<file path="config.mk">
export PLATFORM = asap7
export DESIGN_NAME = mem_port_arbiter
export DESIGN_NICKNAME = d
export VERILOG_FILES = /design/src/rtl/mem_port_arbiter.sv
export SDC_FILE = /design/constraint.sdc
export NUM_CORES = 1
export LEC_CHECK = 0
export BUFFER_PORTS_ARGS = -buffer_cell BUFx2_ASAP7_75t_R
export CAP_MARGIN = 20
export CORE_AREA = 1 1 23.3 23.5
export CORNER = BC
export CTS_CLUSTER_DIAMETER = 10
export DETAILED_ROUTE_END_ITERATION = 8
export DIE_AREA = 0 0 24.3 24.5
export GPL_TIMING_DRIVEN = 0
export PLACE_DENSITY_LB_ADDON = 0.15
export RECOVER_POWER = 50
export SYNTH_ARGS = -nofsm -noshare
export SYNTH_HDL_FRONTEND = slang
export SYNTH_SLANG_ARGS = --single-unit
</file>
<file path="constraint.sdc">
# times in ps, capacitances in fF
create_clock -name clk -period 180 [get_ports clk]
set_clock_uncertainty 5 [all_clocks]
set_input_delay 36 -clock clk [delete_from_list [all_inputs] [get_ports clk]]
set_output_delay 36 -clock clk [all_outputs]
set_load 5 [all_outputs]
</file>
<file path="src/rtl/mem_port_arbiter.sv">
// rtl/mem_port_arbiter.sv - N-channel arbiter between the L1 caches and the single L2 line port
//
// Grants one L1 channel at a time, registers its address/op/wdata towards L2,
// and routes the L2 completion and read line back to that channel only.
// One transaction is outstanding at a time.
//
// Configuration macro:
//   ARB_ROUND_ROBIN_EN  defined: round-robin search starting after the last winner
//                       undefined: fixed priority, lowest channel index wins
//
// Ports:
//   clk, reset_n            clock, asynchronous active-low reset
//   req_read / req_write    per-channel level requests, held until req_resp
//   req_addr / req_wdata    per-channel packed address / write line
//   req_resp                one-cycle completion pulse to the granted channel
//   req_rdata               registered read line, valid with req_resp
//   mem_read / mem_write    registered L2 strobes
//   mem_addr / mem_wdata    registered L2 address / write line
//   mem_resp / mem_rdata    L2 completion and read line
//   grant_id                owner of the current or most recent transaction
//   busy                    high whenever not idle
module mem_port_arbiter #(
    parameter int NUM_CH = 2,
    parameter int ADDR_W = 16,
    parameter int LINE_W = 128,
    localparam int ID_W = (NUM_CH > 1) ? $clog2(NUM_CH) : 1
) (
    input  logic                     clk,
    input  logic                     reset_n,
    input  logic [NUM_CH-1:0]        req_read,
    input  logic [NUM_CH-1:0]        req_write,
    input  logic [NUM_CH*ADDR_W-1:0] req_addr,
    input  logic [NUM_CH*LINE_W-1:0] req_wdata,
    output logic [NUM_CH-1:0]        req_resp,
    output logic [LINE_W-1:0]        req_rdata,
    output logic                     mem_read,
    output logic                     mem_write,
    output logic [ADDR_W-1:0]        mem_addr,
    output logic [LINE_W-1:0]        mem_wdata,
    input  logic                     mem_resp,
    input  logic [LINE_W-1:0]        mem_rdata,
    output logic [ID_W-1:0]          grant_id,
    output logic                     busy
);

    typedef enum logic [1:0] {
        ST_IDLE,
        ST_ISSUE,
        ST_DONE
    } state_t;

    state_t state;

    logic [NUM_CH-1:0] req_any;
    logic              found;
    logic [ID_W-1:0]   winner;
    logic              win_write;
    logic [ADDR_W-1:0] win_addr;
    logic [LINE_W-1:0] win_wdata;
    logic [NUM_CH-1:0] resp_onehot;

`ifdef ARB_ROUND_ROBIN_EN
    logic [ID_W-1:0]   rr_ptr;
`endif

    assign req_any = req_read | req_write;

    // Winner search. The winner's op and payload are selected here so that the
    // grant cycle only has to register them.
    always_comb begin
        found     = 1'b0;
        winner    = '0;
        win_write = 1'b0;
        win_addr  = '0;
        win_wdata = '0;
        for (int k = 0; k < NUM_CH; k++) begin
            int c;
`ifdef ARB_ROUND_ROBIN_EN
            c = (int'(rr_ptr) + 1 + k) % NUM_CH;
`else
            c = k;
`endif
            if (!found && req_any[c]) begin
                found     = 1'b1;
                winner    = ID_W'(c);
                // A write pending alongside a read goes first; the read is
                // picked up later as a fresh request.
                win_write = req_write[c];
                win_addr  = req_addr[c*ADDR_W +: ADDR_W];
                win_wdata = req_wdata[c*LINE_W +: LINE_W];
            end
        end
    end

    always_comb begin
        resp_onehot = '0;
        for (int i = 0; i < NUM_CH; i++) begin
            resp_onehot[i] = (int'(grant_id) == i);
        end
    end

    always_ff @(posedge clk or negedge reset_n) begin
        if (!reset_n) begin
            state     <= ST_IDLE;
            busy      <= 1'b0;
            grant_id  <= '0;
            mem_read  <= 1'b0;
            mem_write <= 1'b0;
            mem_addr  <= '0;
            mem_wdata <= '0;
            req_resp  <= '0;
            req_rdata <= '0;
`ifdef ARB_ROUND_ROBIN_EN
            rr_ptr    <= ID_W'(NUM_CH - 1);
`endif
        end else begin
            case (state)
                ST_IDLE: begin
                    if (found) begin
                        grant_id  <= winner;
                        mem_write <= win_write;
                        mem_read  <= !win_write;
                        mem_addr  <= win_addr;
                        mem_wdata <= win_wdata;
                        busy      <= 1'b1;
                        state     <= ST_ISSUE;
`ifdef ARB_ROUND_ROBIN_EN
                        rr_ptr    <= winner;
`endif
                    end
                end
                ST_ISSUE: begin
                    // Request inputs are not looked at here: a requester that
                    // drops out still gets its completion pulse.
                    if (mem_resp) begin
                        req_rdata <= mem_rdata;
                        req_resp  <= resp_onehot;
                        mem_read  <= 1'b0;
                        mem_write <= 1'b0;
                        state     <= ST_DONE;
                    end
                end
                ST_DONE: begin
                    // The owner still holds its request this cycle, so no
                    // arbitration happens until we are back in IDLE.
                    req_resp <= '0;
                    busy     <= 1'b0;
                    state    <= ST_IDLE;
                end
                default: begin
                    state <= ST_IDLE;
                end
            endcase
        end
    end

endmodule

</file>
==> impl_summary.log, run 1 <==
INFO  metric fp.coreArea = around 500 um2
INFO  metric cts_tree = built
INFO  metric die_x = between 20 and 25 um
INFO  metric syn_to_final_growth = 94.8%
INFO  metric synth.yosys.seq_area_share = 60.1%
INFO  metric worst_hold_path_type = in -> reg
INFO  metric worst_path_max_delay_cell = DFFASRHQNx1_ASAP7_75t_R
INFO  metric critical_path.cell_chain = BUFx6f -> INVx4 -> AND3x1 -> BUFx6f -> BUFx12f -> BUFx12f -> NOR2x1 -> AO21x1
INFO  metric layoutNonFillerInstCount = 3320
INFO  metric ioPinCount = about 700
INFO  metric grt_max_degree = 93
INFO  metric ys_top_cells_by_area = DFFASRHQNx1_ASAP7_75t_R (60%), OA222x2_ASAP7_75t_R (14%), INVx1_ASAP7_75t_R (7.0%)
INFO  metric critPathTopFamily = buffers and inverters
INFO  metric final_nets = 3569
INFO  metric r2r-start = state[0]
INFO  metric ys_ff_latch = 280
INFO  metric timing.critical_path.arrival = about 250 ps
INFO  metric timing_hold_violations_final = 0
INFO  metric drv_slew = 84
INFO  metric dr_wl_m3 = between 3 and 4 mm
INFO  metric ctsRootBufferMaster = BUFx8_ASAP7_75t_R
INFO  metric cp_data_required_time = between 200 and 250 ps
INFO  metric post-route-drc-count = 0
INFO  metric drt_wl_total = 7.77 mm
INFO  metric timing.setup.tns = -1506 ps
INFO  metric chipHeight = between 20 and 25 um
INFO  metric setup_repair_after_global_routing_missed_its_margin = true
INFO  metric initial_core_util = 35.4%
INFO  metric count_of_buffers_inserted_at_the_top_level_ports = 700
INFO  metric endpoint_kind = flop
INFO  metric drt-m2-wl = 2.18 mm
INFO  metric violations_in_the_final_reports = max-slew violations, negative setup slack
INFO  metric portion_of_synthesized_cell_area_occupied_by_the_leading_cell_type = roughly three fifths
INFO  metric relSlewSlack = -35.8%
INFO  metric wire_length_of_the_first_global_routing_pass = about 9.9 mm
INFO  metric setup_viol_count_final = between 300 and 400
INFO  metric m4_length = 1.44 mm
INFO  metric clock_tree.htree_level_count = 1
INFO  metric finish.utilization = 69.0%
INFO  metric netlist_area = approximately 180 um2
INFO  metric power.density = ~49000 nW/um2
INFO  metric worstSetupStartpointType = flop
INFO  metric post_dp_hpwl = 4.91 mm
INFO  metric global_route.overflow_total = 0
INFO  metric numCtsBuffers = 17
INFO  metric worstPathBufferInverterCount = 5
INFO  metric drt_first_pass_iters = 5
INFO  metric ff_latch_area = around 110 um2
INFO  metric critical_path.startpoint = state[0]
INFO  metric crit_type = reg -> reg
INFO  metric first_global_vias = ~17000
INFO  metric layout.filler_cells = around 2100
INFO  metric worst_skew_pair.late_latency = about 65 ps
INFO  metric vias = ~21000
INFO  metric synthDistinctLibCells = 26
INFO  metric clock-sinks = 280
INFO  metric fmax = 5180 MHz
INFO  metric finalCriticalPeriod = 193 ps
INFO  metric antenna_cells = 0
INFO  metric peakVddDrop = around 0.02 V
INFO  metric max-cap-violations = 0
INFO  metric min_from = mem_rdata[37]
INFO  metric grt_use_total = around an eighth
INFO  metric setup_slack = -12.9 ps
INFO  metric p_total = ~17 mW
INFO  metric measured_slew_at_the_worst_slew_check_pin = around 430 ps
INFO  metric critical_path_peak_fanout = 7
INFO  metric drt-initial-drc-count = 412
INFO  metric p_leak = 178 nW
INFO  metric crit_path_max_incr_delay = approximately 43 ps
INFO  metric ctsLongestPathBuffers = 3
INFO  metric detail-route-antenna-nets = 0
INFO  metric run_status = finished, violations left
INFO  metric avgSynthCellArea = about 0.17 um2
INFO  metric place.detailed.instances = between 2000 and 2500
INFO  metric detail_route.vias_per_cell = 6.41
INFO  metric reg2reg_setup_slack = -13 ps
INFO  metric multi_input_gate_area = just over 50 um2
INFO  metric layout_worst_path_cycle_share = 107%
INFO  metric rows = a little over 80
INFO  metric drt-wirelength-per-cell = about 2.3 um
INFO  metric clk_pin_slew = 14 ps
INFO  metric final.hold.worst_slack = roughly 2.8 ps
INFO  metric syn_inst = 1064
INFO  metric drive_above_1_share = about two thirds
INFO  metric place.gp.congestion = between 0.6 and 0.7
INFO  metric synth_area_leader_cell = DFFASRHQNx1_ASAP7_75t_R
INFO  metric die-area = approximately 600 um2
INFO  metric synth.yosys.warnings = 1
through the flow:
step	setup WS [ps]	area [um2]
after floorplan	0.629	189
after global placement	-239	245
after detailed placement	-35.0	246
after CTS	-5.13	308
after global routing	-16.6	344
final	-12.9	344
placed cells by master, fill, tap and decap left out, drive strengths merged:
cell type,Yosys,final
OA211,1,1
OAI21,2,2
AO21,132,132
OA222,144,144
OR4,1,1
AOI21,2,2
DFFASRHQN,280,280
OAI22,2,2
NOR3,1,1
AND3,3,3
NAND2,3,3
OR3,2,2
AO32,1,1
AND2,2,2
OA21,1,1
INV,282,286
NOR2,128,128
BUF,76,1882
CKINVDC,0,1
TIEHI,1,280
sequential cells by signal, indices dropped and copies added (netlist names):
signal / flops
mem_wdata: 128
req_rdata: 128
mem_addr: 16
req_resp: 2
state: 2
busy: 1
grant_id: 1
mem_read: 1
mem_write: 1
cell usage after synthesis:
cell	n
NOR2x1_ASAP7_75t_R	128
OR3x1_ASAP7_75t_R	2
OA21x2_ASAP7_75t_R	1
OA222x2_ASAP7_75t_R	144
DFFASRHQNx1_ASAP7_75t_R	280
BUFx3_ASAP7_75t_R	37
TIEHIx1_ASAP7_75t_R	1
AOI21x1_ASAP7_75t_R	2
BUFx4f_ASAP7_75t_R	1
NAND2x2_ASAP7_75t_R	1
INVx1_ASAP7_75t_R	281
BUFx12f_ASAP7_75t_R	1
AND2x2_ASAP7_75t_R	1
BUFx6f_ASAP7_75t_R	19
OR4x1_ASAP7_75t_R	1
AO32x1_ASAP7_75t_R	1
NAND2x1_ASAP7_75t_R	2
NOR3x1_ASAP7_75t_R	1
OAI22x1_ASAP7_75t_R	2
BUFx2_ASAP7_75t_R	18
OAI21x1_ASAP7_75t_R	2
AND2x4_ASAP7_75t_R	1
AND3x1_ASAP7_75t_R	3
OA211x2_ASAP7_75t_R	1
AO21x1_ASAP7_75t_R	132
INVx2_ASAP7_75t_R	1
worst min-delay path: stages:
cell,delay (ps)
BUFx2_ASAP7_75t_R,10
BUFx2_ASAP7_75t_R,12
BUFx2_ASAP7_75t_R,12
AO21x1_ASAP7_75t_R,15
cells by family (layout without fill, tap and decap cells):
kind of cell	after synthesis	after routing	share of synthesized area (%)
buffers and inverters	358	2169	11.4
AND/OR/NAND/NOR	140	140	7.05
flip-flops	280	280	60.1
other	1	280	0.0248
AO/OA/AOI/OAI	285	285	21.4
per-layer routing:
metal	GRT usage (%)	up-vias	part of all wire (%)
M1	-	7453	-
M6	0	2	0.039
M3	25.1	2448	47
M7	0	-	0.039
M5	5.35	6	6.0
M2	27.5	10944	28
M4	7.68	438	19
report_power, final:
group / switching, mW / internal [mW]
clock network: 0.878 / 0.930
registers: 0.540 / 4.12
logic: 5.16 / 5.11
timing repair:
| item | in CTS | in global routing |
|---|---|---|
| gates resized for setup | 353 | 39 |
| gates cloned | 8 | 6 |
| setup buffers | 133 | 9 |
| setup endpoints to repair | 498 | 533 |
| hold endpoints to repair | 319 | 224 |
| pin swaps | 3 | 28 |
| hold buffers | 478 | 447 |
final cells by class:
class                   count  area share [%]
well taps                 166            1.41
clock inverters             5           0.220
tie cells                 280            3.56
repair buffers           1784            40.1
multi-input cells         425            14.7
flip-flops and latches    280            30.9
clock buffers              22            1.70
inverters                 282            3.60
plain buffers              76            3.84
worst paths after layout:
kind | end | depth (start not counted)
worst max-delay path | req_rdata[30] | 8
worst min-delay path | req_rdata[37] | 4
worst max register to register | req_rdata[30] | 8
worst min register to register | mem_read | 2
max in group asynchronous | mem_wdata[2] | 5
min in group asynchronous | req_rdata[28] | 5
(Power assumes the default switching activity.)
==> run 2: changes to the inputs <==
--- a/config.mk
+++ b/config.mk
@@ -12,9 +12,10 @@
 export CTS_CLUSTER_DIAMETER = 10
 export DETAILED_ROUTE_END_ITERATION = 8
 export DIE_AREA = 0 0 24.3 24.5
-export GPL_TIMING_DRIVEN = 0
+export GPL_TIMING_DRIVEN = 1
 export PLACE_DENSITY_LB_ADDON = 0.15
 export RECOVER_POWER = 50
+export REMOVE_ABC_BUFFERS = 1
 export SYNTH_ARGS = -nofsm -noshare
 export SYNTH_HDL_FRONTEND = slang
 export SYNTH_SLANG_ARGS = --single-unit
==> run 2 against run 1 <==
  * The run ends with negative setup slack unresolved
  * Clock power is 4% lower
  * Wire length is 2.7% higher
  * Global-route usage is 0.56 points lower
  * Register-to-register slack better by 2 ps
  * Setup slack better by 1.8 ps
  * Combinational power is 6% higher
  * Utilization is 1.3 points higher
  * Cell count is 1.4% higher
  * Power is 3.4% higher
  * Sequential power hardly changed
  * Fmax is 0.93% higher
  * Critical endpoint is now req_rdata[82]
==> impl_summary.log, run 2 (synthesis results as in run 1) <==
INFO  metric rows = 83 (unchanged)
INFO  metric measured_slew_at_the_worst_slew_check_pin = 192 ps (-242 ps)
INFO  metric worst_path_max_delay_cell = DFFASRHQNx1_ASAP7_75t_R
INFO  metric critical_path_peak_fanout = 8 (+1)
INFO  metric ctsRootBufferMaster = BUFx8_ASAP7_75t_R
INFO  metric detail-route-antenna-nets = 0 (unchanged)
INFO  metric layout_top_registers = mem_wdata: 128 flops, req_rdata: 128 flops, mem_addr: 16 flops
INFO  metric vias = 21677 (+1.8%)
INFO  metric ioPinCount = 701 (unchanged)
INFO  metric final_nets = 3615 (+1.3%)
INFO  metric final.hold.worst_slack = 1.31 ps (-1.49 ps)
INFO  metric layout_worst_path_cycle_share = 106% (-0.99 points)
INFO  metric endpoint_kind = flop
INFO  metric detail_route.vias_per_cell = 6.44 (+0.39%)
INFO  metric timing_hold_violations_final = 0 (unchanged)
INFO  metric clock_tree.htree_level_count = 1 (unchanged)
INFO  metric relSlewSlack = 39.9% (+76 points)
INFO  metric worst_skew_pair.late_latency = 63 ps (-2 ps)
INFO  metric wire_length_of_the_first_global_routing_pass = 9.47 mm (-4.0%)
INFO  metric die-area = 595 um2 (unchanged)
INFO  metric total_switching_power = 6.78 mW (+3.0%)
INFO  metric run_status = finished, violations left
INFO  metric global_route.overflow_total = 0 (unchanged)
INFO  metric fp.coreArea = 499 um2 (unchanged)
INFO  metric worstSetupStartpointType = flop
INFO  metric p_leak = 184 nW (+3.5%)
INFO  metric drt_first_pass_iters = 4 (-1)
INFO  metric count_of_buffers_inserted_at_the_top_level_ports = 700 (unchanged)
INFO  metric share_seq_of_total_power = 27.0% (-0.8 points)
INFO  metric commonest_cells_after_routing_fill_and_taps_aside = BUFx2_ASAP7_75t_R (1362), BUFx3_ASAP7_75t_R (453), DFFASRHQNx1_ASAP7_75t_R (280), TIEHIx1_ASAP7_75t_R (280), INVx1_ASAP7_75t_R (273)
INFO  metric layout.cells.most_common = BUFx2_ASAP7_75t_R
INFO  metric drt-wirelength-per-cell = 2.37 um (+1.2%)
INFO  metric finalCriticalPeriod = 191 ps (-1.78 ps)
INFO  metric max-cap-violations = 0 (unchanged)
INFO  metric drv_slew = 0 (-100%)
INFO  metric setup_slack = -11.1 ps (+1.78 ps)
INFO  metric post-route-drc-count = 0 (unchanged)
INFO  metric p_total = 17.3 mW (+3.4%)
INFO  metric finish.instance_area = 351 um2 (+1.9%)
INFO  metric critical_path.cell_chain = BUFx3 -> INVx4 -> BUFx6f -> AND3x4 -> BUFx6f -> BUFx12f -> NOR2x1 -> AO21x1
INFO  metric setup_repair_after_global_routing_missed_its_margin = true
INFO  metric cts_tree = built
INFO  metric drive_above_1_share = 65.8% (+1.0 points)
INFO  metric crit_type = reg -> reg
INFO  metric post_dp_hpwl = 4.76 mm (-3.0%)
INFO  metric initial_core_util = 35.4% (unchanged)
INFO  metric place.gp.congestion = 0.608 (-0.59%)
INFO  metric fmax = 5230 MHz (+0.93%)
INFO  metric power.density = 49400 nW/um2 (+1.5%)
INFO  metric chipHeight = 24.5 um (unchanged)
INFO  metric placedInstanceArea = 245 um2 (-0.30%)
INFO  metric grt_max_degree = 50 (-46%)
INFO  metric first_global_vias = 17027 (-1.9%)
INFO  metric internal_power = 10.5 mW (+3.7%)
INFO  metric numCtsBuffers = 17 (unchanged)
INFO  metric drt-initial-drc-count = 475 (+15%)
INFO  metric power_switching_share = 39.2% (-0.15 points)
INFO  metric worst_hold_path_type = in -> reg
INFO  metric clk_pin_slew = 21 ps (+7 ps)
INFO  metric crit_path_max_incr_delay = 44 ps (+2 ps)
INFO  metric critical-path-top-cell-by-count = BUFx6f_ASAP7_75t_R
INFO  metric violations_in_the_final_reports = negative setup slack
INFO  metric ctsLongestPathBuffers = 3 (unchanged)
INFO  metric peakVddDrop = 0.0217 V (+8.2%)
INFO  metric grt_use_total = 12.7% (-0.56 points)
INFO  metric die_x = 24.3 um (unchanged)
INFO  metric setup_viol_count_final = 152 (-51%)
INFO  metric pre_cts_slack = -12.1 ps (+23.0 ps)
INFO  metric drt_wl_total = 7.97 mm (+2.7%)
INFO  metric cp_data_required_time = 224 ps (-9 ps)
INFO  metric timing.critical_path.arrival = 235 ps (-11 ps)
INFO  metric antenna_cells = 0 (unchanged)
INFO  metric power_frac_clock = 10.0% (-0.8 points)
INFO  metric clock-sinks = 280 (unchanged)
INFO  metric comb_power_share = 63.0% (+1.6 points)
INFO  metric syn_to_final_growth = 98.6%
[run 2: cell count changes in the layout (fill, tap and decap cells not counted), sizes merged]
cell     previous run  this run
BUF              1882      1928
INV               286       283
CKINVDC             1         2
AND3                3         6
[run 2: path summary, 6_finish.rpt]
path / from / end / slack [ps] / depth (start not counted)
setup reg to reg: state[0] / req_rdata[82] / -11 / 8
hold reg to reg: req_resp[1] / req_resp[1] / 44 / 2
max in group asynchronous: reset_n / mem_wdata[62] / 82 / 3
hold / removal: req_wdata[103] / mem_wdata[103] / 1 / 4
min in group asynchronous: reset_n / req_rdata[13] / 15 / 3
setup / recovery: state[0] / req_rdata[82] / -11 / 8
[run 2: worst max-delay path: cells and delay by family, from the launching register on]
family	cells	cell delay, ps
AOI/OAI and AO/OA	1	13
and+or+nand+nor	2	35
buffers and inverters	5	71
DFF	1	44
[run 2: repair_timing]
action / CTS / global route
gates resized for setup: 233 / 209
pin swaps: 0 / 29
endpoints found under the hold margin: 289 / 234
endpoints found under the setup margin: 277 / 419
gates cloned: 3 / 33
setup buffers: 112 / 73
hold buffers: 468 / 468
[run 2: layout make-up]
class / count / area, um2
Clock inverter: 3 / 0.889
Sequential cell: 280 / 106
Tap cell: 166 / 4.84
Tie cell: 280 / 12.2
Clock buffer: 25 / 5.60
Multi-Input combinational cell: 428 / 51.8
Inverter: 282 / 12.5
Timing Repair Buffer: 1903 / 156
Fill cell: 1953 / 148
[run 2: through the flow]
stage                     TNS, ps  instances  util, %
after CTS                    -145       2801     60.2
after global placement      -1098       2190     49.1
after global routing        -1648       3367     70.3
after detailed placement    -1034       2190     49.1
final                        -579       3367     70.3
after floorplan           -103818       1267        -
[run 2: power groups by stage]
stage	logic (mW)	registers, mW	clock network (mW)
after floorplan	4.70	4.28	0
after global placement	7.58	4.75	0
after detailed placement	7.60	4.76	0
after CTS	9.20	4.63	1.74
after global routing	11.2	4.71	1.80
final	10.9	4.67	1.74
[run 2: metal layers]
layer  routed length, um  up-vias  global-route usage [%]  part of all wire (%)
M5                   475        6                    5.52                   6.0
M7                     2        -                       0                 0.025
M4                  1460      433                    7.87                    18
M1                     -     7552                       -                     -
M3                  3820     2422                    23.2                    48
M2                  2220    11260                    26.5                    28
M6                     1        4                       0                 0.013
==> run 3: changes to the inputs <==
--- a/config.mk
+++ b/config.mk
@@ -5,13 +5,13 @@
 export SDC_FILE = /design/constraint.sdc
 export NUM_CORES = 1
 export LEC_CHECK = 0
+export ABC_AREA = 1
 export BUFFER_PORTS_ARGS = -buffer_cell BUFx2_ASAP7_75t_R
 export CAP_MARGIN = 20
-export CORE_AREA = 1 1 23.3 23.5
+export CORE_UTILIZATION = 46
 export CORNER = BC
 export CTS_CLUSTER_DIAMETER = 10
 export DETAILED_ROUTE_END_ITERATION = 8
-export DIE_AREA = 0 0 24.3 24.5
 export GPL_TIMING_DRIVEN = 1
 export PLACE_DENSITY_LB_ADDON = 0.15
 export RECOVER_POWER = 50
==> run 3 against run 2 <==
  * The run still ends with negative setup slack unresolved
  * Design area is 16% higher
  * Sequential share of layout area shrank 4.1 points
  * Count of clock-buffer cells in the layout shrank 4
  * Clock power is 3% lower
  * Synthesized cell count rose by 44%
  * Critical path depth fell by 1
  * Sequential power rose by 5.8%
  * Worst hold slack worse by 0.079 ps
  * First-iteration DRC count decreased by 1.9%
  * Critical endpoint is now req_rdata[112]
  * Largest power group unchanged
==> impl_summary.log, run 3 <==
INFO  metric p_leak = 228 nW (+24%)
INFO  metric wire_length_of_the_first_global_routing_pass = 11.7 mm (+23%)
INFO  metric syn_to_final_growth = 82.3%
INFO  metric pre_cts_slack = -7.81 ps (+4.26 ps)
INFO  metric setup_viol_count_final = 225 (+48%)
INFO  metric drt_first_pass_iters = 4 (unchanged)
INFO  metric numCtsBuffers = 16 (-1)
INFO  metric chipHeight = 24.0 um (-2.0%)
INFO  metric post_dp_hpwl = 5.25 mm (+10%)
INFO  metric setup_slack = -13.6 ps (-2.53 ps)
INFO  metric crit_type = reg -> reg
INFO  metric r2r-start = state[1]
INFO  metric critical_path.startpoint = state[1]
INFO  metric detail_route.vias_per_cell = 6.63 (+3.0%)
INFO  metric cts_tree = built
INFO  metric worstSetupStartpointType = flop
INFO  metric drt-initial-drc-count = 466 (-1.9%)
INFO  metric p_total = 20.4 mW (+18%)
INFO  metric max-cap-violations = 0 (unchanged)
INFO  metric clock_tree.htree_level_count = 1 (unchanged)
INFO  metric commonest_cells_after_routing_fill_and_taps_aside = BUFx2_ASAP7_75t_R (1270), BUFx3_ASAP7_75t_R (549), AOI21x1_ASAP7_75t_R (291)
INFO  metric asyncSetResetFlopFracSynth = 100% (unchanged)
INFO  metric critical_path_peak_fanout = 35 (+27)
INFO  metric violations_in_the_final_reports = negative setup slack
INFO  metric antenna_cells = 0 (unchanged)
INFO  metric power.density = 50200 nW/um2 (+1.6%)
INFO  metric worst_skew_pair.late_latency = 66 ps (+3 ps)
INFO  metric finalCriticalPeriod = 194 ps (+2.53 ps)
INFO  metric drt_wl_total = 9.65 mm (+21%)
INFO  metric final_nets = 4146 (+15%)
INFO  metric fp.coreArea = 481 um2 (-3.6%)
INFO  metric ctsLongestPathBuffers = 3 (unchanged)
INFO  metric grt_use_total = 15.8% (+3.1 points)
INFO  metric post-synth-top-count-cell = AOI21x1_ASAP7_75t_R
INFO  metric clock-sinks = 280 (unchanged)
INFO  metric rows = 81 (-2.4%)
INFO  metric cp_data_required_time = 225 ps (+2 ps)
INFO  metric layout.filler_cells = 1395 (-29%)
INFO  metric endpoint_kind = flop
INFO  metric global_routing_m4_resource_utilization = 8.29% (+0.42 points)
INFO  metric measured_slew_at_the_worst_slew_check_pin = 134 ps (-57.9 ps)
INFO  metric grt_use_m2 = 32.0% (+5.5 points)
INFO  metric synth.yosys.warnings = 1 (unchanged)
INFO  metric layout_top_registers = mem_wdata: 128 flops, req_rdata: 128 flops, mem_addr: 16 flops
INFO  metric ctsRootBufferMaster = BUFx8_ASAP7_75t_R
INFO  metric syn_inst = 1531 (+44%)
INFO  metric vias = 25798 (+19%)
INFO  metric clk_pin_slew = 13 ps (-8 ps)
INFO  metric finish.utilization = 84.5% (+14 points)
INFO  metric count_of_buffers_inserted_at_the_top_level_ports = 700 (unchanged)
INFO  metric initial_core_util = 46.4% (+11 points)
INFO  metric drv_slew = 0 (unchanged)
INFO  metric gr_layer_usage_m3 = 31.8% (+8.5 points)
INFO  metric ys_ff_latch = 280 (unchanged)
INFO  metric die_x = 24.0 um (-1.2%)
INFO  metric netlist_area = 223 um2 (+26%)
INFO  metric layout.cells.most_common = BUFx2_ASAP7_75t_R
INFO  metric timing_hold_violations_final = 0 (unchanged)
INFO  metric setup_repair_after_global_routing_missed_its_margin = true
INFO  metric reg2reg_setup_slack = -14 ps (-3 ps)
INFO  metric yosys-top-cells-count = AOI21x1_ASAP7_75t_R (291), INVx1_ASAP7_75t_R (285), DFFASRHQNx1_ASAP7_75t_R (280)
INFO  metric relSlewSlack = 58.0% (+18 points)
INFO  metric run_status = finished, violations left
INFO  metric min_from = req_wdata[108]
INFO  metric yosys_most_used_dff = DFFASRHQNx1_ASAP7_75t_R
INFO  metric first_global_vias = 21499 (+26%)
INFO  metric die-area = 576 um2 (-3.2%)
INFO  metric peakVddDrop = 0.0321 V (+48%)
INFO  metric synth_area_leader_cell = DFFASRHQNx1_ASAP7_75t_R
INFO  metric drive_above_1_share = 67.5% (+1.7 points)
INFO  metric ioPinCount = 701 (unchanged)
INFO  metric fmax = 5160 MHz (-1.3%)
INFO  metric synth.yosys.seq_area_share = 47.6% (-12 points)
INFO  metric avgSynthCellArea = 0.146 um2 (-12%)
INFO  metric place.gp.congestion = 0.592 (-2.6%)
INFO  metric ys_top_cells_by_area = DFFASRHQNx1_ASAP7_75t_R (48%), AOI21x1_ASAP7_75t_R (15%), OA21x2_ASAP7_75t_R (13%)
INFO  metric global_route.overflow_total = 0 (unchanged)
INFO  metric drt-wirelength-per-cell = 2.48 um (+4.7%)
INFO  metric detail-route-antenna-nets = 0 (unchanged)
INFO  metric grt-busiest-layer = M2
INFO  metric post-route-drc-count = 0 (unchanged)
INFO  metric timing.critical_path.arrival = 239 ps (+4 ps)
INFO  metric worst_hold_path_type = in -> reg
INFO  metric synthDistinctLibCells = 16 (-38%)
INFO  metric grt_max_degree = 46 (-8.0%)
INFO  metric portion_of_synthesized_cell_area_occupied_by_the_leading_cell_type = 47.6% (-12 points)
INFO  metric layout_worst_path_cycle_share = 108% (+1.4 points)
## run 3: cell types whose count changed after synthesis, moves of 102 or more
cell,previous run,this run
NOR2x2_ASAP7_75t_R,0,102
OA21x2_ASAP7_75t_R,1,273
AO21x1_ASAP7_75t_R,132,4
AOI21x1_ASAP7_75t_R,2,291
NAND2x1_ASAP7_75t_R,2,133
OA222x2_ASAP7_75t_R,144,0
## run 3: routing by layer
metal	share of wire (%)	routed length, um
M7	0.093	9
M6	0.13	13
M5	5.8	560
M4	17	1670
M3	50	4820
M2	27	2570
## run 3: critical path: stages (launching register included)
cell and delay, ps:
DFFASRHQNx1_ASAP7_75t_R 47, INVx1_ASAP7_75t_R 10, NOR2x1_ASAP7_75t_R 14, NAND2x2_ASAP7_75t_R 13
BUFx10_ASAP7_75t_R 24, NAND2x1_ASAP7_75t_R 17, OA21x2_ASAP7_75t_R 18, BUFx2_ASAP7_75t_R 14
## run 3: cell type report
class / instances / area (um2) / area share, %
timing repair buffer: 2003 / 170 / 41.8
sequential: 280 / 106 / 26.1
multi-input combinational: 857 / 93.6 / 23.0
inverter: 285 / 14.1 / 3.47
tie: 280 / 12.2 / 3.02
clock buffer: 21 / 5.41 / 1.33
tap: 162 / 4.72 / 1.16
clock inverter: 4 / 0.350 / 0.0862
## run 3: per-stage QoR
stage / instances / hold WS [ps] / TNS (ps) / instance area (um2)
floorplan: 1702 / 14.1 / -212762 / 224
global placement: 2672 / 35.0 / -74.0 / 293
detailed placement: 2672 / 36.5 / -139 / 293
CTS: 3488 / -20.7 / -150 / 369
global route: 3892 / -0.836 / -2397 / 406
finish: 3892 / 1.23 / -757 / 406
## run 3: power breakdown
part	switching [mW]	internal (mW)
clock network	0.839	0.845
registers	0.715	4.23
logic	7.01	6.75
## run 3: timing repair
item,4_1_cts,5_1_grt
setup buffers,207,140
pin swaps,0,1
endpoints found under the hold margin,296,139
cloned,0,10
endpoints found under the setup margin,297,469
resized for setup,503,158
hold buffers,584,254
## run 3: path summary, 6_finish.rpt
check | endpoint | depth (start not counted)
worst max-delay path | req_rdata[112] | 7
worst min-delay path | mem_wdata[108] | 5
worst max register to register | req_rdata[112] | 7
worst min register to register | mem_wdata[1] | 3
max in group asynchronous | mem_wdata[127] | 3
min in group asynchronous | req_rdata[11] | 3
## run 3: logic make-up after synthesis
kind of cell | share of synthesized area [%]
other | 0.0196
buffers and inverters | 10.4
AOI/OAI and AO/OA | 28.0
DFF | 47.6
and+or+nand+nor | 14.0
